[config.mk]
export PLATFORM = ihp-sg13g2
export DESIGN_NAME = unidad_de_busqueda_flat
export DESIGN_NICKNAME = d
export VERILOG_FILES = /design/src/rtl/unidad_de_busqueda_pkg.sv /design/src/rtl/unidad_de_busqueda_if.sv /design/src/rtl/unidad_de_busqueda_registro_if_id.sv /design/src/rtl/unidad_de_busqueda.sv /design/src/flat_wrapper.sv
export SDC_FILE = /design/constraint.sdc
export NUM_CORES = 1
export LEC_CHECK = 0
export BUFFER_PORTS_ARGS = -buffer_cell sg13g2_buf_2
export CORE_AREA = 24 24 153 156
export CTS_CLUSTER_SIZE = 6
export DETAILED_ROUTE_END_ITERATION = 8
export DIE_AREA = 0 0 177 180
export GPL_ROUTABILITY_DRIVEN = 0
export GPL_TIMING_DRIVEN = 0
export PLACE_DENSITY_LB_ADDON = 0.25
export SLEW_MARGIN = 20
export SYNTH_ARGS = -nofsm -noshare
export SYNTH_HDL_FRONTEND = slang
export SYNTH_HIERARCHICAL = 1
export SYNTH_SLANG_ARGS = --single-unit
export TNS_END_PERCENT = 1
[constraint.sdc]
create_clock -name clk -period 1.9 [get_ports clk]
set_input_delay 0.38 -clock clk [delete_from_list [all_inputs] [get_ports clk]]
set_output_delay 0.38 -clock clk [all_outputs]
set_load 0.05 [all_outputs]
[src/rtl/unidad_de_busqueda_pkg.sv]
// Shared fetch-stage definitions: default widths, J/HLT encodings and the fetch state type.
package paquete_pipeline;
    localparam int unsigned ANCHO_DIR_DEF   = 10;
    localparam int unsigned ANCHO_INSTR_DEF = 32;
    localparam logic [5:0]  OPCODE_J        = 6'b000010;
    localparam logic [31:0] INSTR_HLT       = 32'h0000_0000;

    typedef enum logic [1:0] {
        ARRANQUE,
        CORRIENDO,
        DETENIDO
    } estado_t;

    function automatic logic es_salto_j(input logic [31:0] instr);
        return instr[31:26] == OPCODE_J;
    endfunction
endpackage

[src/rtl/unidad_de_busqueda_if.sv]
// Fetch-stage bus: ROM address/data, HDU/SCU controls and the IF/ID outputs.
interface unidad_de_busqueda_if
    import paquete_pipeline::*;
#(
    parameter int unsigned ANCHO_DIR   = ANCHO_DIR_DEF,
    parameter int unsigned ANCHO_INSTR = ANCHO_INSTR_DEF
);
    logic [ANCHO_DIR-1:0]   direccion;
    logic [ANCHO_INSTR-1:0] instruccion;
    logic                   stall;
    logic                   redirect;
    logic [ANCHO_DIR-1:0]   destino;
    logic [ANCHO_INSTR-1:0] instruccion_id;
    logic [ANCHO_DIR-1:0]   pc_id;
    logic                   valido_id;
    logic                   salto_resuelto_id;
    logic                   detenido;

    modport master (
        output direccion,
        input  instruccion,
        input  stall,
        input  redirect,
        input  destino,
        output instruccion_id,
        output pc_id,
        output valido_id,
        output salto_resuelto_id,
        output detenido
    );

    modport slave (
        input  direccion,
        output instruccion,
        output stall,
        output redirect,
        output destino,
        input  instruccion_id,
        input  pc_id,
        input  valido_id,
        input  salto_resuelto_id,
        input  detenido
    );
endinterface

[src/rtl/unidad_de_busqueda_registro_if_id.sv]
// IF/ID pipeline register: load-enable, synchronous bubble clear, async active-low reset.
module registro_if_id #(
    parameter int unsigned ANCHO_DIR   = 10,
    parameter int unsigned ANCHO_INSTR = 32
) (
    input  logic                   clk,
    input  logic                   rst_n,
    input  logic                   cargar_i,
    input  logic                   limpiar_i,
    input  logic [ANCHO_INSTR-1:0] instr_i,
    input  logic [ANCHO_DIR-1:0]   pc_i,
    input  logic                   valido_i,
    input  logic                   salto_i,
    output logic [ANCHO_INSTR-1:0] instr_o,
    output logic [ANCHO_DIR-1:0]   pc_o,
    output logic                   valido_o,
    output logic                   salto_o
);
    logic [ANCHO_INSTR-1:0] instr_q;
    logic [ANCHO_DIR-1:0]   pc_q;
    logic                   valido_q;
    logic                   salto_q;

    always_ff @(posedge clk or negedge rst_n) begin
        if (!rst_n) begin
            instr_q  <= '0;
            pc_q     <= '0;
            valido_q <= 1'b0;
            salto_q  <= 1'b0;
        end else if (limpiar_i) begin
            instr_q  <= '0;
            pc_q     <= '0;
            valido_q <= 1'b0;
            salto_q  <= 1'b0;
        end else if (cargar_i) begin
            instr_q  <= instr_i;
            pc_q     <= pc_i;
            valido_q <= valido_i;
            salto_q  <= salto_i;
        end
    end

    assign instr_o  = instr_q;
    assign pc_o     = pc_q;
    assign valido_o = valido_q;
    assign salto_o  = salto_q;
endmodule

[src/rtl/unidad_de_busqueda.sv]
// Instruction fetch: PC, ROM addressing with 1-cycle latency tracking, stall/redirect/HLT handling.
// Optional early J resolution in fetch when FETCH_SALTO_TEMPRANO_EN is defined.
module unidad_de_busqueda
    import paquete_pipeline::*;
#(
    parameter int unsigned          ANCHO_DIR   = ANCHO_DIR_DEF,
    parameter int unsigned          ANCHO_INSTR = ANCHO_INSTR_DEF,
    parameter logic [ANCHO_DIR-1:0] PC_INICIAL  = '0
) (
    input logic                 clk,
    input logic                 rst_n,
    unidad_de_busqueda_if.master bus
);
    estado_t              estado_q, estado_d;
    logic [ANCHO_DIR-1:0] pc_q, pc_d;
    logic [ANCHO_DIR-1:0] vuelo_pc_q, vuelo_pc_d;
    logic                 vuelo_valido_q, vuelo_valido_d;
    logic                 cargar, limpiar, salto_d;
    logic [ANCHO_DIR-1:0] pc_id_d;

    always_ff @(posedge clk or negedge rst_n) begin
        if (!rst_n) begin
            estado_q       <= ARRANQUE;
            pc_q           <= PC_INICIAL;
            vuelo_pc_q     <= '0;
            vuelo_valido_q <= 1'b0;
        end else begin
            estado_q       <= estado_d;
            pc_q           <= pc_d;
            vuelo_pc_q     <= vuelo_pc_d;
            vuelo_valido_q <= vuelo_valido_d;
        end
    end

    // Re-presenting the in-flight address during a stall keeps the ROM output steady.
    assign bus.direccion = (bus.stall && !bus.redirect) ? vuelo_pc_q : pc_q;
    assign bus.detenido  = (estado_q == DETENIDO);
    assign pc_id_d       = vuelo_pc_q + ANCHO_DIR'(1);

    always_comb begin
        estado_d       = estado_q;
        pc_d           = pc_q;
        vuelo_pc_d     = vuelo_pc_q;
        vuelo_valido_d = vuelo_valido_q;
        cargar         = 1'b0;
        limpiar        = 1'b0;
        salto_d        = 1'b0;
        if (bus.redirect) begin
            pc_d           = bus.destino;
            vuelo_valido_d = 1'b0;
            limpiar        = 1'b1;
            estado_d       = CORRIENDO;
        end else if (!bus.stall) begin
            case (estado_q)
                ARRANQUE: begin
                    vuelo_pc_d     = pc_q;
                    vuelo_valido_d = 1'b1;
                    pc_d           = pc_q + ANCHO_DIR'(1);
                    limpiar        = 1'b1;
                    estado_d       = CORRIENDO;
                end
                CORRIENDO: begin
                    cargar         = 1'b1;
                    vuelo_pc_d     = pc_q;
                    vuelo_valido_d = 1'b1;
                    pc_d           = pc_q + ANCHO_DIR'(1);
                    if (vuelo_valido_q && bus.instruccion == INSTR_HLT) begin
                        vuelo_valido_d = 1'b0;
                        estado_d       = DETENIDO;
                    end
`ifdef FETCH_SALTO_TEMPRANO_EN
                    else if (vuelo_valido_q && es_salto_j(bus.instruccion)) begin
                        pc_d           = bus.instruccion[ANCHO_DIR-1:0];
                        vuelo_valido_d = 1'b0;
                        salto_d        = 1'b1;
                    end
`endif
                end
                DETENIDO: limpiar = 1'b1;
                default:  estado_d = ARRANQUE;
            endcase
        end
    end

    registro_if_id #(
        .ANCHO_DIR   (ANCHO_DIR),
        .ANCHO_INSTR (ANCHO_INSTR)
    ) u_if_id (
        .clk       (clk),
        .rst_n     (rst_n),
        .cargar_i  (cargar),
        .limpiar_i (limpiar),
        .instr_i   (bus.instruccion),
        .pc_i      (pc_id_d),
        .valido_i  (vuelo_valido_q),
        .salto_i   (salto_d),
        .instr_o   (bus.instruccion_id),
        .pc_o      (bus.pc_id),
        .valido_o  (bus.valido_id),
        .salto_o   (bus.salto_resuelto_id)
    );
endmodule
[src/flat_wrapper.sv]
// flat-port wrapper written by rule: the top's interface ports become plain ports
module unidad_de_busqueda_flat import paquete_pipeline::*;
#(
    parameter int unsigned          ANCHO_DIR   = ANCHO_DIR_DEF,
    parameter int unsigned          ANCHO_INSTR = ANCHO_INSTR_DEF,
    parameter logic [ANCHO_DIR-1:0] PC_INICIAL  = '0
)
  (clk, rst_n, bus_direccion, bus_instruccion, bus_stall, bus_redirect, bus_destino, bus_instruccion_id, bus_pc_id, bus_valido_id, bus_salto_resuelto_id, bus_detenido);
  unidad_de_busqueda_if #(.ANCHO_DIR(ANCHO_DIR), .ANCHO_INSTR(ANCHO_INSTR)) bus_i ();
  input logic clk;
  input logic rst_n;
  output wire logic [$bits(bus_i.direccion)-1:0] bus_direccion;
  input wire logic [$bits(bus_i.instruccion)-1:0] bus_instruccion;
  input wire logic [$bits(bus_i.stall)-1:0] bus_stall;
  input wire logic [$bits(bus_i.redirect)-1:0] bus_redirect;
  input wire logic [$bits(bus_i.destino)-1:0] bus_destino;
  output wire logic [$bits(bus_i.instruccion_id)-1:0] bus_instruccion_id;
  output wire logic [$bits(bus_i.pc_id)-1:0] bus_pc_id;
  output wire logic [$bits(bus_i.valido_id)-1:0] bus_valido_id;
  output wire logic [$bits(bus_i.salto_resuelto_id)-1:0] bus_salto_resuelto_id;
  output wire logic [$bits(bus_i.detenido)-1:0] bus_detenido;
  assign bus_direccion = bus_i.direccion;
  assign bus_i.instruccion = bus_instruccion;
  assign bus_i.stall = bus_stall;
  assign bus_i.redirect = bus_redirect;
  assign bus_i.destino = bus_destino;
  assign bus_instruccion_id = bus_i.instruccion_id;
  assign bus_pc_id = bus_i.pc_id;
  assign bus_valido_id = bus_i.valido_id;
  assign bus_salto_resuelto_id = bus_i.salto_resuelto_id;
  assign bus_detenido = bus_i.detenido;
  unidad_de_busqueda #(.ANCHO_DIR(ANCHO_DIR), .ANCHO_INSTR(ANCHO_INSTR), .PC_INICIAL(PC_INICIAL)) u_core (.clk(clk), .rst_n(rst_n), .bus(bus_i));
endmodule
* Word-level counts from Yosys, hierarchy flattened
Cells that the tools add are included.
** Storage, ports and cells
- Register bits :: 67
- Input port bits :: 46
- Output and inout bits :: 55
- Logic and storage cells :: 57
** Cells by class
- Add/sub/neg operators :: 2
- Equal/unequal tests :: 5
- Multiplexer cells :: 26
- Bitwise logic cells :: 2
- Reduce and logical (&&, ||, !) cells :: 14
** Operators with widths (count)
- $mux 32 :: 2
- $mux 10 :: 6
- $logic_not 32->1 :: 1
- $add 10x1->10 const B :: 2
- $mux 1 :: 13
- $mux 2 :: 3
- $pmux 2 s3 :: 1
- $reduce_and 3->1 :: 2
- $reduce_and 2->1 :: 2
- $reduce_bool 2->1 :: 2
- $reduce_or 2->1 :: 2
- $ne 3x2->1 const B :: 1
- $reduce_bool 3->1 :: 1
- $eq 2x1->1 const B :: 1
- $eq 2x2->1 const B :: 1
- $logic_and 1x1->1 :: 2
- $logic_not 2->1 :: 1
- $ne 2x1->1 const B :: 1
- $ne 2x2->1 const B :: 1
- $not 1->1 :: 2
- $pmux 1 s2 :: 1
- $logic_not 1->1 :: 1

* Logic depth before layout (Yosys ltp)
Gate-level depths: netlist of the first run.
- Word-level depth :: 6
- Gate-level depth with buffers :: 10
- Gate-level depth less buffers :: 6

* Modules after synthesis
Netlist of the first run, hierarchy kept.
** Modules (own cells, without submodules)
- registro_if_id :: instances 1, cells an instance 191, area each 3763.1 µm², sequential area each 2155.5 µm²
- unidad_de_busqueda :: instances 1, cells an instance 165, area each 2716.2 µm², sequential area each 1126.7 µm²

* Worst setup path before layout of the first run
OpenSTA, ideal clock, no wires.
- Kind :: input -> output
- Start :: input port bus_redirect
- End :: output port bus_direccion[0]
- Data arrival time :: 1137 ps
- Required time :: 1520 ps
- Setup slack :: 383 ps
- Stages :: 5
- Buffers on the path :: 2
- Cells stage by stage :: buf_2 inv_1 nand2_1 buf_4 o21ai_1
** Between the ends
- Longest elaborated chain between the ends :: 3
** Ends and longest elaborated chain
- start: declaration :: line flat_wrapper.sv:15 : input wire logic [$bits(bus_i.redirect)-1:0] bus_redirect;
- $logic_not 1->1 :: line unidad_de_busqueda.sv:36 : assign bus.direccion = (bus.stall && !bus.redirect) ? vuelo_pc_q : pc_q;
- $logic_and 1x1->1 :: line unidad_de_busqueda.sv:36
- $mux 10 :: line unidad_de_busqueda.sv:36
- end: declaration :: line flat_wrapper.sv:12 : output wire logic [$bits(bus_i.direccion)-1:0] bus_direccion;
Every way passes these cells.

* Worst setup path in the final report of the first run
- Start :: register u_core.estado_q[1]
- End :: register u_core.u_if_id.instr_q[19] (netlist: u_core/u_if_id/instr_o[19])
** Between the ends
- Elaborated cells on any way between the ends :: 12
- Those cells by class :: 2 x eq/ne; 7 x mux; 3 x reduce/logical
** RTL lines
- start: declaration :: line unidad_de_busqueda.sv:14 : estado_t estado_q, estado_d;
- start signal: assignment :: line unidad_de_busqueda.sv:28 : estado_q <= estado_d;
- $eq 2x1->1 :: line unidad_de_busqueda.sv:54 : case (estado_q)
- $mux 1 :: line unidad_de_busqueda.sv:54
- $mux 1 :: line unidad_de_busqueda.sv:53 : end else if (!bus.stall) begin
- $mux 1 :: line unidad_de_busqueda.sv:48 : if (bus.redirect) begin
- named net u_core.cargar :: line unidad_de_busqueda.sv:18 : logic cargar, limpiar, salto_d;
- $reduce_bool 2->1 (no line)
- end signal: assignment :: line unidad_de_busqueda_registro_if_id.sv:36 : instr_q <= instr_i;
- end: declaration :: line unidad_de_busqueda_registro_if_id.sv:19 : logic [ANCHO_INSTR-1:0] instr_q;
The timed path passes the listed nets, and every way through them passes these cells.
A chain may end at the register's enable or synchronous reset.

==> qor.txt, run 1 <==
CRITICAL PATH
------------------------------------------------------------------------------------------------------
Max incr delay on CP ....................................................................      0.20 ns
Crit path launch type ...................................................................    flip-flop
Most numerous cell on the critical path ................................................. sg13g2_buf_2
Slowest cell on the critical path ....................................................... sg13g2_dfrbpq_1
Critical Path AT ........................................................................      2.01 ns
CP Class ................................................................................      reg2reg
Capturing element type of the critical path .............................................    flip-flop
Ordered cell list for the critical path ................................................. or2_1 > buf_2 > nor2_2 > buf_8 > buf_2 > and2_1 > buf_16 > buf_16 > buf_2 > buf_16 > buf_2 > nand2_2 > a21oi_2
Maximum fanout along the worst path .....................................................            8
Endpoint required time on the critical path .............................................      2.10 ns

SYNTHESIS
------------------------------------------------------------------------------------------------------
Number of distinct library cells after synthesis ........................................           33
Synth area leader ....................................................................... sg13g2_dfrbpq_1
Prevailing post-synth register cell ..................................................... sg13g2_dfrbpq_1
Share of the synthesized area in the top cell type ......................................        50.7%
Number of register bits inferred by synthesis ...........................................           67
Area of the mapped netlist ..............................................................     6480 µm²
Sequential element share of the synthesized area ........................................        50.7%
Largest cells by area after synthesis ................................................... sg13g2_dfrbpq_1 (51%), sg13g2_nand2b_1 (6.4%), sg13g2_nand2_1 (5.2%), sg13g2_mux2_1 (4.5%), sg13g2_a21oi_1 (4.1%)
Mean area per synthesized cell ..........................................................     18.2 µm²
Syn nets ................................................................................          402
Yosys warning total .....................................................................            5
Number of cells produced by synthesis ...................................................          356

ROUTE
------------------------------------------------------------------------------------------------------
Routed vias/inst ........................................................................         5.86
Detailed-routing wirelength on Metal2 ...................................................      8300 µm
Number of vias in the routed layout .....................................................         3005
Routed wire length on Metal3 ............................................................      6520 µm
Metal4 WL post-DR .......................................................................       225 µm
Number of nets still failing antenna checks after routing ...............................            0
DR WL/cell ..............................................................................      29.3 µm
Number of DRC markers in iteration 0 ....................................................           99
DRC violations left .....................................................................            0
Routed wire length ......................................................................     15000 µm
First-pass DRT Iterations ...............................................................            4

GRT
------------------------------------------------------------------------------------------------------
GRT Overall Usage .......................................................................        6.57%
Global-route wire length before repair ..................................................     23200 µm
Antenna violations before repair ........................................................            0
Total congestion overflow after global routing ..........................................            0
Largest net degree at the start of global routing .......................................           17
Via count of the first global-routing pass ..............................................         3308

CLOCK NETWORK
------------------------------------------------------------------------------------------------------
Clock Tree Buf Depth ....................................................................            2
Cts bufs inserted .......................................................................           17
TritonCTS clock tree ....................................................................        built
Deepest level of the CTS H-tree .........................................................            4
CTS Root Cell ........................................................................... sg13g2_buf_4
Clock transition at the register clock pins on the worst setup and hold paths after CTS .      0.03 ns
Total number of clock tree sinks ........................................................           67
Clk Latency, worst-skew pair ............................................................      0.33 ns
Hold-fix buffer count after cts .........................................................            0

OUTCOME
------------------------------------------------------------------------------------------------------
Violated checks ......................................................................... max-fanout violations
Status .................................................................................. complete, but fails checks

PLACEMENT
------------------------------------------------------------------------------------------------------
Placed inst area ........................................................................     7580 µm²
HPWL after DPL ..........................................................................     12100 µm
Port-buffer cells .......................................................................           99

POWER AND IR DROP
------------------------------------------------------------------------------------------------------
Power Density ...........................................................................   461 nW/µm²
Switching pwr ...........................................................................     0.804 mW
Int Pwr .................................................................................      2.91 mW
Clock share of power ....................................................................        29.1%
Proportion of total power due to net switching ..........................................        21.7%
Combinational share of power ............................................................        14.1%
Leakage power total .....................................................................       575 nW
Sequential share of power ...............................................................        56.8%
Worst voltage drop across the vdd grid ..................................................      5.22 mV

TIMING
------------------------------------------------------------------------------------------------------
Crit path time final ....................................................................      1.81 ns
Clock tree skew after final layout ......................................................   0.00263 ns
Number of max-slew violations in the final report .......................................            0
Number of setup violations in the final report ..........................................            0
Unrepaired setup endpoints after global routing .........................................           no
Highest attainable clock frequency ......................................................    0.554 GHz
Pins over their fanout limit ............................................................            1
Relative slew margins ...................................................................        89.1%
Number of endpoints with negative hold slack in the final report ........................            0
Worst Tran Pin Value ....................................................................     0.273 ns
Final worst-path cycle share ............................................................        95.0%

FLOORPLANNING
------------------------------------------------------------------------------------------------------
Horizontal die dimension ................................................................       177 µm
Number of rows created at floorplan .....................................................           34
Die outline area ........................................................................    31900 µm²
Initial standard-cell utilization of the core ...........................................        39.2%
Total number of tap cells ...............................................................            0
IO Count ................................................................................          101
Die extent in y .........................................................................       180 µm
Area inside the core boundary ...........................................................    16500 µm²

HOLD PATH
------------------------------------------------------------------------------------------------------
Worst min path class ....................................................................       in2reg

FINISH
------------------------------------------------------------------------------------------------------
Proportion of layout cells with a drive suffix above 1 ..................................        35.3%
Final layout net count ..................................................................          548
Number of inserted diodes ...............................................................            0
Area grow syn2layout ....................................................................        24.3%
Core Util, Final ........................................................................        48.7%
Area of all placed cells without fillers ................................................     8060 µm²

JOB
------------------------------------------------------------------------------------------------------
Max capacitance violation total .........................................................            0

==> kinds of logic after synthesis <==
| kind of cell | count (synthesis) | synth area share (%) |
|---|---|---|
| AND/OR/NAND/NOR | 165 | 23.4 |
| flip-flops | 67 | 50.7 |
| AO/OA/AOI/OAI | 62 | 10.2 |
| buffers and inverters | 25 | 6.44 |
| XOR/XNOR | 18 | 4.03 |
| multiplexers | 18 | 5.10 |
| other | 1 | 0.112 |
==> sequential cells by signal (all words and copies together) (netlist names) <==
signal and count:
u_core/u_if_id/instr_o 32, u_core/pc_q 10, u_core/u_if_id/pc_o 10, u_core/vuelo_pc_q 10, u_core/estado_q 2, u_core/u_if_id/salto_o 1, u_core/u_if_id/valido_o 1, u_core/vuelo_valido_q 1
==> cells in the final DEF, fill, tap and decap left out, types with 2 or more instances in the layout <==
cell / Yosys / routed
sg13g2_a21oi_2: 17 / 17
sg13g2_nor4_2: 2 / 2
sg13g2_buf_16: 4 / 4
sg13g2_nand3_1: 11 / 11
sg13g2_buf_2: 4 / 106
sg13g2_nand2b_1: 46 / 46
sg13g2_nor2b_1: 4 / 4
sg13g2_inv_1: 4 / 17
sg13g2_mux2_1: 16 / 16
sg13g2_buf_4: 7 / 9
sg13g2_nor4_1: 14 / 14
sg13g2_o21ai_1: 14 / 14
sg13g2_nor3_1: 2 / 2
sg13g2_xor2_1: 8 / 8
sg13g2_nand2_1: 46 / 46
sg13g2_dfrbpq_1: 67 / 67
sg13g2_nor2_1: 6 / 6
sg13g2_nor2_2: 2 / 2
sg13g2_buf_8: 2 / 18
sg13g2_nand4_1: 4 / 4
sg13g2_and2_1: 3 / 3
sg13g2_nand2_2: 20 / 20
sg13g2_a21oi_1: 29 / 29
sg13g2_mux2_2: 2 / 2
sg13g2_xnor2_1: 10 / 10
sg13g2_or2_1: 2 / 2
sg13g2_buf_1: 4 / 28
==> cell usage after synthesis (2+ instances only) <==
cell type        instances
sg13g2_a21oi_2          17
sg13g2_buf_4             7
sg13g2_mux2_1           16
sg13g2_nand2_1          46
sg13g2_nor2_2            2
sg13g2_buf_1             4
sg13g2_xor2_1            8
sg13g2_xnor2_1          10
sg13g2_nand4_1           4
sg13g2_nand3_1          11
sg13g2_nor4_2            2
sg13g2_buf_2             4
sg13g2_buf_8             2
sg13g2_and2_1            3
sg13g2_nor3_1            2
sg13g2_nor4_1           14
sg13g2_inv_1             4
sg13g2_dfrbpq_1         67
sg13g2_mux2_2            2
sg13g2_buf_16            4
sg13g2_a21oi_1          29
sg13g2_o21ai_1          14
sg13g2_or2_1             2
sg13g2_nand2_2          20
sg13g2_nand2b_1         46
sg13g2_nor2_1            6
sg13g2_nor2b_1           4
==> stage by stage <==
stage | std cells | worst slack [ns] | hold slack [ns] | TNS, ns | power (mW)
3_5_place_dp | 483 | -0.496 | 0.292 | -8.86 | 2.65
2_1_floorplan | 356 | 0.383 | 0.288 | 0 | 2.46
3_3_place_gp | 455 | 0.343 | 0.287 | 0 | 2.63
5_1_grt | 513 | 0.000789 | 0.189 | 0 | 3.85
6_report | 513 | 0.0943 | 0.213 | 0 | 3.71
4_1_cts | 513 | 0.0773 | 0.201 | 0 | 3.73
==> routing by layer <==
metal | global-route usage (%) | share of wire (%)
Metal5 | 0 | 0
Metal4 | 0 | 1.5
Metal3 | 10.4 | 43
Metal2 | 16.4 | 55
==> path summary, 6_finish.rpt <==
| check | from | endpoint | slack (ns) | cells after the start |
|---|---|---|---|---|
| worst max-delay path | u_core/estado_q[1]$_DFFE_PN0P_ | u_core/u_if_id/instr_o[19]$_DFFE_PN0P_ | 0.09 | 13 |
| worst min-delay path | bus_destino[1] | u_core/pc_q[1]$_DFFE_PN0P_ | 0.21 | 3 |
| worst max register to register | u_core/estado_q[1]$_DFFE_PN0P_ | u_core/u_if_id/instr_o[19]$_DFFE_PN0P_ | 0.09 | 13 |
| worst min register to register | u_core/u_if_id/instr_o[26]$_DFFE_PN0P_ | u_core/u_if_id/instr_o[26]$_DFFE_PN0P_ | 0.30 | 2 |
| max in group asynchronous | rst_n | u_core/u_if_id/instr_o[18]$_DFFE_PN0P_ | 0.90 | 4 |
| min in group asynchronous | rst_n | u_core/u_if_id/pc_o[9]$_DFFE_PN0P_ | 0.41 | 2 |
==> critical path, delay by kind of cell, from the launching register on <==
family	cells	cell delay, ns
buf+inv	8	0.93
simple gates	4	0.48
compound gates	1	0.06
flops	1	0.20
==> cell type report <==
cell class / count / area [µm²]
buffer: 21 / 396
clock buffer: 17 / 392
clock inverter: 13 / 70.8
fill: 992 / 8480
inverter: 4 / 21.8
multi-input combinational: 263 / 2770
sequential: 67 / 3280
tie: 1 / 7.26
timing repair buffer: 127 / 1110
==> repair_timing <==
action / 4_1_cts / 5_1_grt
gates resized for setup: 4 / 1
cloned: 0 / 0
setup buffers: 0 / 0
hold endpoints to repair: 0 / 0
setup endpoints to repair: 15 / 5
==> power groups by stage <==
stage	logic [mW]	registers, mW	clock network, mW
after floorplan	0.282	2.18	0
after global placement	0.507	2.12	0
after detailed placement	0.526	2.13	0
after CTS	0.529	2.11	1.09
after global routing	0.568	2.12	1.16
final	0.525	2.11	1.08
No activity file was read; power rests on OpenSTA's default activity.
==> inputs of run 2 (changes only) <==
Settings changed: BUFFER_PORTS_ARGS -buffer_cell sg13g2_buf_2 to -buffer_cell sg13g2_buf_4, CORE_AREA 24 24 153 156 to 24 24 148 151, DIE_AREA 0 0 177 180 to 0 0 172 175, TNS_END_PERCENT 1 to unset.
==> run 2 against run 1 <==
The run still ends with max-fanout violations unresolved. Setup slack improved by 0.044 ns. Critical path depth stayed put. Critical endpoint is now u_core/u_if_id/instr_o[25]$_DFFE_PN0P_. Highest routed layer unchanged. Sequential power is essentially flat. Register-to-register slack improved by 0.04 ns. Worst hold slack worse by 0.0014 ns. Utilization increased by 8.6 points. Clock power about the same. Routed wire length shrank 0.55%. Sequential share of layout area is 2.5 points lower. Final cell count shrank 0.19%.
==> qor.txt, run 2 (synthesis results as in run 1) <==
POWER AND IR DROP
------------------------------------------------------------------------------------------------------
Leakage power total .....................................................................       463 nW   -19%
Power Density ...........................................................................   437 nW/µm²   -5.1%
Worst voltage drop across the vdd grid ..................................................      6.04 mV   +16%

CLOCK NETWORK
------------------------------------------------------------------------------------------------------
Cts bufs inserted .......................................................................           17   unchanged
Total number of clock tree sinks ........................................................           67   unchanged
CTS Root Cell ........................................................................... sg13g2_buf_4
TritonCTS clock tree ....................................................................        built
Clk Latency, worst-skew pair ............................................................      0.33 ns   about the same
Deepest level of the CTS H-tree .........................................................            4   unchanged
Clock Tree Buf Depth ....................................................................            2   unchanged
Hold-fix buffer count after cts .........................................................            0   unchanged
Clock transition at the register clock pins on the worst setup and hold paths after CTS .      0.03 ns   about the same

FINISH
------------------------------------------------------------------------------------------------------
Proportion of layout cells with a drive suffix above 1 ..................................        35.4%   +0.069 points
Final-layout fill cell count ............................................................          825   -17%
Max reg flops ...........................................................................           32   unchanged
Area grow syn2layout ....................................................................        32.6%
Core Util, Final ........................................................................        57.4%   +8.6 points
Final layout net count ..................................................................          547   -0.18%
Most frequent cells in the layout ....................................................... sg13g2_buf_4 (109), sg13g2_dfrbpq_1 (67), sg13g2_nand2_1 (46), sg13g2_nand2b_1 (46), sg13g2_a21oi_1 (29)
Most common cell after layout, fill and taps aside ...................................... sg13g2_buf_4
Number of inserted diodes ...............................................................            0   unchanged

ROUTE
------------------------------------------------------------------------------------------------------
Routed vias/inst ........................................................................         5.74   -2.1%
Routed wire length ......................................................................     15000 µm   -0.55%
DR WL/cell ..............................................................................      29.2 µm   -0.35%
DRC violations left .....................................................................            0   unchanged
Number of vias in the routed layout .....................................................         2937   -2.3%
Number of nets still failing antenna checks after routing ...............................            0   unchanged
Number of DRC markers in iteration 0 ....................................................           90   -9.1%
First-pass DRT Iterations ...............................................................            4   unchanged

TIMING
------------------------------------------------------------------------------------------------------
Number of max-slew violations in the final report .......................................            0   unchanged
Pins over their fanout limit ............................................................            1   unchanged
Number of setup violations in the final report ..........................................            0   unchanged
Clock tree skew after final layout ......................................................   0.00396 ns   +0.00133 ns
Unrepaired setup endpoints after global routing .........................................           no
Highest attainable clock frequency ......................................................    0.568 GHz   +2.5%
Number of endpoints with negative hold slack in the final report ........................            0   unchanged
Crit path time final ....................................................................      1.76 ns   -0.0442 ns
Relative slew margins ...................................................................        89.4%   +0.33 points
Min setup slack post-route ..............................................................     0.139 ns   +0.0442 ns
Aggregate negative setup slack ..........................................................         0 ns   unchanged
Worst Tran Pin Value ....................................................................     0.265 ns   -0.00816 ns
Final worst-path cycle share ............................................................        92.7%   -2.3 points

CRITICAL PATH
------------------------------------------------------------------------------------------------------
Slowest cell on the critical path ....................................................... sg13g2_dfrbpq_1
Endpoint required time on the critical path .............................................      2.10 ns   about the same
Flop2flop setup slack ...................................................................      0.14 ns   +0.04 ns
Max incr delay on CP ....................................................................      0.20 ns   about the same
Number of cells on the critical path ....................................................           13   unchanged
Destination of the worst register-to-register timing path ............................... u_core/u_if_id/instr_o[25]$_DFFE_PN0P_
Count of buffering cells on the critical path with inverters included ...................            8   unchanged
Critical Path AT ........................................................................      1.96 ns   -0.05 ns
R2R Path Start .......................................................................... u_core/estado_q[1]$_DFFE_PN0P_
Depth of the worst register-to-register path ............................................           13   unchanged
CP Class ................................................................................      reg2reg
Largest delay share family, worst path .................................................. buffers and inverters
Launch point of the critical path ....................................................... u_core/estado_q[1]$_DFFE_PN0P_
Capturing element type of the critical path .............................................    flip-flop
Worst Setup EP .......................................................................... u_core/u_if_id/instr_o[25]$_DFFE_PN0P_
Crit path launch type ...................................................................    flip-flop
Maximum fanout along the worst path .....................................................            8   unchanged
Ordered cell list for the critical path ................................................. or2_1 > buf_2 > nor2_2 > buf_8 > buf_2 > and2_1 > buf_16 > buf_16 > buf_2 > buf_16 > buf_4 > nand2_2 > a21oi_2

OUTCOME
------------------------------------------------------------------------------------------------------
Violated checks ......................................................................... max-fanout violations
Status .................................................................................. complete, but fails checks

GRT
------------------------------------------------------------------------------------------------------
GRT Overall Usage .......................................................................        6.89%   +0.33 points
Antenna violations before repair ........................................................            0   unchanged
Via count of the first global-routing pass ..............................................         3186   -3.7%
Largest net degree at the start of global routing .......................................           17   unchanged
Global-route wire length before repair ..................................................     22800 µm   -1.7%
Total congestion overflow after global routing ..........................................            0   unchanged

FLOORPLANNING
------------------------------------------------------------------------------------------------------
Die extent in y .........................................................................       175 µm   -2.8%
Die outline area ........................................................................    30100 µm²   -5.5%
Area inside the core boundary ...........................................................    15000 µm²   -9.4%
Initial standard-cell utilization of the core ...........................................        43.3%   +4.1 points
IO Count ................................................................................          101   unchanged
Number of rows created at floorplan .....................................................           32   -5.9%
Total number of tap cells ...............................................................            0   unchanged
Horizontal die dimension ................................................................       172 µm   -2.8%

PLACEMENT
------------------------------------------------------------------------------------------------------
Port-buffer cells .......................................................................           99   unchanged
HPWL after DPL ..........................................................................     12100 µm   -0.11%
DP Worst Slack ..........................................................................    -0.485 ns   +0.0109 ns

HOLD PATH
------------------------------------------------------------------------------------------------------
Worst min path class ....................................................................       in2reg

JOB
------------------------------------------------------------------------------------------------------
Max capacitance violation total .........................................................            0   unchanged

-- run 2: report_power, final --
part / total (mW) / internal [mW] / switching [mW]
clock: 1.07 / 0.654 / 0.417
combinational: 0.576 / 0.270 / 0.307
sequential: 2.11 / 2.03 / 0.0745
-- run 2: stage by stage --
step                      cell area (µm²)  power [mW]  instances  hold slack, ns
after floorplan                      6480        2.46        356           0.288
after global placement               7920        2.68        455           0.289
after detailed placement             8110        2.71        482           0.294
after CTS                            8580        3.78        512           0.192
after global routing                 8590        3.89        512           0.177
final                                8590        3.76        512           0.211
-- run 2: worst register-to-register path, delay by kind of cell (launching register included) --
family,cells,stage delay (ns)
AND/OR/NAND/NOR,4,0.46
buffers and inverters,8,0.91
AO/OA/AOI/OAI,1,0.06
flip-flops,1,0.20
-- run 2: layer usage --
| layer | vias to the layer above | track usage [%] | routed length [µm] |
|---|---|---|---|
| Metal1 | 1551 | - | - |
| Metal2 | 1343 | 17.4 | 8200 |
| Metal3 | 43 | 10.8 | 6610 |
| Metal4 | 0 | 0 | 159 |
| Metal5 | - | 0 | 0 |
-- run 2: cell type report --
| type | count | area, µm² | share of cell area (%) |
|---|---|---|---|
| plain buffers | 21 | 396 | 4.60 |
| flip-flops and latches | 67 | 3280 | 38.2 |
| repair buffers | 126 | 1650 | 19.2 |
| clock buffers | 17 | 392 | 4.56 |
| tie cells | 1 | 7.26 | 0.0845 |
| inverters | 4 | 21.8 | 0.253 |
| clock inverters | 13 | 70.8 | 0.823 |
| multi-input cells | 263 | 2770 | 32.3 |
-- run 2: worst min path at each step --
stage / from / to / cells after the start
6_report: bus_instruccion[17] / u_core/u_if_id/instr_o[17]$_DFFE_PN0P_ / 3
5_1_grt: bus_instruccion[17] / u_core/u_if_id/instr_o[17]$_DFFE_PN0P_ / 3
4_1_cts: bus_instruccion[17] / u_core/u_if_id/instr_o[17]$_DFFE_PN0P_ / 3
3_5_place_dp: u_core/u_if_id/instr_o[26]$_DFFE_PN0P_ / u_core/u_if_id/instr_o[26]$_DFFE_PN0P_ / 2
3_3_place_gp: u_core/u_if_id/instr_o[28]$_DFFE_PN0P_ / u_core/u_if_id/instr_o[28]$_DFFE_PN0P_ / 2
2_1_floorplan: u_core/vuelo_valido_q$_DFFE_PN0P_ / u_core/u_if_id/valido_o$_DFFE_PN0P_ / 2
-- run 2: what timing repair did --
| action | 4_1_cts | 5_1_grt |
|---|---|---|
| resized for setup | 4 | 2 |
| pin swaps | 0 | 0 |
| endpoints found under the hold margin | 0 | 0 |
| endpoints found under the setup margin | 15 | 9 |
| setup buffers | 0 | 0 |
==> inputs of run 3 (changes only) <==
Settings changed: CELL_PAD_IN_SITES_DETAIL_PLACEMENT set to 1, CELL_PAD_IN_SITES_GLOBAL_PLACEMENT set to 2, CORE_AREA 24 24 148 151 to 24 24 156 159, DIE_AREA 0 0 172 175 to 0 0 180 183, SKIP_CTS_REPAIR_TIMING set to 1.
==> run 3 against run 2 <==
The run still ends with max-fanout violations unresolved. Final area up 0.17%. Total power up 0.27%. Sequential power about the same. Combinational power up 0.9%. Global-route usage down 0.15 points. Utilization down 8.1 points. Routed wire length up 6.9%. Sequential share of layout area down 0.064 points.
==> qor.txt, run 3 (synthesis results as in run 1) <==
ROUTE
------------------------------------------------------------------------------------------------------
Metal4 WL post-DR .......................................................................        75 µm   -53%
Detailed-routing wirelength on Metal2 ...................................................      8630 µm   +5.3%
Number of nets still failing antenna checks after routing ...............................            0   unchanged
First-pass DRT Iterations ...............................................................            5   +1
Number of DRC markers in iteration 0 ....................................................           97   +7.8%
Number of vias in the routed layout .....................................................         2937   unchanged
Routed wire length on Metal3 ............................................................      7290 µm   +10%
DR WL/cell ..............................................................................      31.1 µm   +6.5%
Routed wire length ......................................................................     16000 µm   +6.9%
DRC violations left .....................................................................            0   unchanged
Routed vias/inst ........................................................................         5.71   -0.39%

CLOCK NETWORK
------------------------------------------------------------------------------------------------------
Clk Latency, worst-skew pair ............................................................      0.33 ns   about the same
Clock Tree Buf Depth ....................................................................            2   unchanged
Total number of clock tree sinks ........................................................           67   unchanged
CTS Root Cell ........................................................................... sg13g2_buf_4
TritonCTS clock tree ....................................................................        built
Deepest level of the CTS H-tree .........................................................            4   unchanged
Clock transition at the register clock pins on the worst setup and hold paths after CTS .      0.03 ns   about the same
Cts bufs inserted .......................................................................           17   unchanged

TIMING
------------------------------------------------------------------------------------------------------
Worst hold-check slack ..................................................................     0.209 ns   -0.00242 ns
Unrepaired setup endpoints after global routing .........................................           no
Crit path time final ....................................................................      1.76 ns   +0.00268 ns
Highest attainable clock frequency ......................................................    0.567 GHz   -0.15%
Worst Tran Pin Value ....................................................................     0.282 ns   +0.0169 ns
Number of max-slew violations in the final report .......................................            0   unchanged
Pins over their fanout limit ............................................................            1   unchanged
Relative slew margins ...................................................................        88.8%   -0.67 points
Final worst-path cycle share ............................................................        92.9%   +0.14 points
Number of endpoints with negative hold slack in the final report ........................            0   unchanged
Aggregate negative setup slack ..........................................................         0 ns   unchanged
Clock tree skew after final layout ......................................................   0.00325 ns   -0.000712 ns
Number of setup violations in the final report ..........................................            0   unchanged

POWER AND IR DROP
------------------------------------------------------------------------------------------------------
Clock share of power ....................................................................        28.6%   about the same
Combinational share of power ............................................................        15.4%   about the same
Worst voltage drop across the vdd grid ..................................................      4.39 mV   -27%
Int Pwr .................................................................................      2.96 mW   about the same
Sequential share of power ...............................................................        56.0%   about the same
Switching pwr ...........................................................................     0.808 mW   +1.2%
PnR Total Power .........................................................................      3.77 mW   +0.27%
Proportion of total power due to net switching ..........................................        21.4%   +0.19 points
Leakage power total .....................................................................       571 nW   +23%
Power Density ...........................................................................   438 nW/µm²   +0.10%

CRITICAL PATH
------------------------------------------------------------------------------------------------------
Maximum fanout along the worst path .....................................................            8   unchanged
CP Class ................................................................................      reg2reg
Critical Path AT ........................................................................      1.97 ns   about the same
Capturing element type of the critical path .............................................    flip-flop
Endpoint required time on the critical path .............................................      2.10 ns   about the same
Crit path launch type ...................................................................    flip-flop

FINISH
------------------------------------------------------------------------------------------------------
Max reg flops ...........................................................................           32   unchanged
Area of all placed cells without fillers ................................................     8610 µm²   +0.17%
Most common cell after layout, fill and taps aside ...................................... sg13g2_buf_4
Most frequent cells in the layout ....................................................... sg13g2_buf_4 (109), sg13g2_dfrbpq_1 (67), sg13g2_nand2_1 (46), sg13g2_nand2b_1 (46)
Number of inserted diodes ...............................................................            0   unchanged
Proportion of layout cells with a drive suffix above 1 ..................................        35.2%   -0.14 points
Area grow syn2layout ....................................................................        32.8%
Final layout net count ..................................................................          549   +0.37%

FLOORPLANNING
------------------------------------------------------------------------------------------------------
Initial standard-cell utilization of the core ...........................................        37.1%   -6.2 points
Die outline area ........................................................................    32900 µm²   +9.4%
Die extent in y .........................................................................       183 µm   +4.6%
Total number of tap cells ...............................................................            0   unchanged
Horizontal die dimension ................................................................       180 µm   +4.7%
Number of rows created at floorplan .....................................................           35   +9.4%
Area inside the core boundary ...........................................................    17500 µm²   +17%
IO Count ................................................................................          101   unchanged

JOB
------------------------------------------------------------------------------------------------------
Max capacitance violation total .........................................................            0   unchanged

PLACEMENT
------------------------------------------------------------------------------------------------------
Port-buffer cells .......................................................................           99   unchanged
HPWL after DPL ..........................................................................     12900 µm   +7.2%
Placed inst area ........................................................................     8130 µm²   +0.18%

GRT
------------------------------------------------------------------------------------------------------
Antenna violations before repair ........................................................            0   unchanged
Total congestion overflow after global routing ..........................................            0   unchanged
GRT Overall Usage .......................................................................        6.74%   -0.15 points
Global-route wire length before repair ..................................................     24700 µm   +8.1%
Via count of the first global-routing pass ..............................................         3398   +6.7%
Largest net degree at the start of global routing .......................................           17   unchanged

OUTCOME
------------------------------------------------------------------------------------------------------
Status .................................................................................. complete, but fails checks
Violated checks ......................................................................... max-fanout violations

HOLD PATH
------------------------------------------------------------------------------------------------------
Worst min path class ....................................................................       in2reg

[run 3: changes by cell type in the layout (fill, tap and decap cells not counted)]
cell	before	now
sg13g2_buf_1	27	29
[run 3: layout make-up]
cell class	count	area (µm²)
clock buffers	17	392
tie cells	1	7.26
flip-flops and latches	67	3280
clock inverters	13	70.8
inverters	4	21.8
repair buffers	128	1670
fillers	1174	8860
multi-input cells	263	2770
plain buffers	21	396
[run 3: path summary, 6_finish.rpt]
| path | slack (ns) | from | depth (start not counted) | to |
|---|---|---|---|---|
| setup / recovery | 0.14 | u_core/estado_q[1]$_DFFE_PN0P_ | 13 | u_core/u_if_id/instr_o[19]$_DFFE_PN0P_ |
| setup reg to reg | 0.14 | u_core/estado_q[1]$_DFFE_PN0P_ | 13 | u_core/u_if_id/instr_o[19]$_DFFE_PN0P_ |
| hold / removal | 0.21 | bus_destino[8] | 3 | u_core/pc_q[8]$_DFFE_PN0P_ |
| hold reg to reg | 0.30 | u_core/u_if_id/instr_o[26]$_DFFE_PN0P_ | 2 | u_core/u_if_id/instr_o[26]$_DFFE_PN0P_ |
| max in group asynchronous | 0.73 | rst_n | 5 | u_core/u_if_id/instr_o[18]$_DFFE_PN0P_ |
| min in group asynchronous | 0.58 | rst_n | 3 | u_core/u_if_id/pc_o[4]$_DFFE_PN0P_ |
[run 3: critical path: stages, from the launching register on]
cell and delay [ns]:
sg13g2_dfrbpq_1 0.20, sg13g2_or2_1 0.12, sg13g2_buf_2 0.12, sg13g2_nor2_2 0.12, sg13g2_buf_8 0.11, sg13g2_buf_2 0.14, sg13g2_and2_1 0.16, sg13g2_buf_16 0.10
sg13g2_buf_16 0.06, sg13g2_buf_2 0.15, sg13g2_buf_16 0.11, sg13g2_buf_4 0.13, sg13g2_nand2_2 0.07, sg13g2_a21oi_2 0.05
[run 3: power by group through the flow]
| stage | clock network (mW) | logic [mW] | registers [mW] |
|---|---|---|---|
| 6_report | 1.08 | 0.581 | 2.11 |
| 5_1_grt | 1.17 | 0.628 | 2.12 |
| 4_1_cts | 1.10 | 0.589 | 2.11 |
| 3_5_place_dp | 0 | 0.587 | 2.13 |
| 3_3_place_gp | 0 | 0.565 | 2.12 |
| 2_1_floorplan | 0 | 0.282 | 2.18 |
[run 3: layer usage]
| layer | part of all wire [%] | track usage (%) | up-vias |
|---|---|---|---|
| Metal2 | 54 | 16.6 | 1357 |
| Metal5 | 0 | 0 | - |
| Metal4 | 0.47 | 0 | 0 |
| Metal3 | 46 | 11.0 | 14 |
| Metal1 | - | - | 1566 |
[run 3: metrics by stage]
stage | instances | util [%] | worst slack, ns
floorplan | 356 | - | 0.383
global placement | 455 | 45.3 | 0.344
detailed placement | 484 | 46.5 | -0.476
CTS | 514 | 49.2 | -0.231
global route | 514 | 49.3 | 0.0257
finish | 514 | 49.3 | 0.136
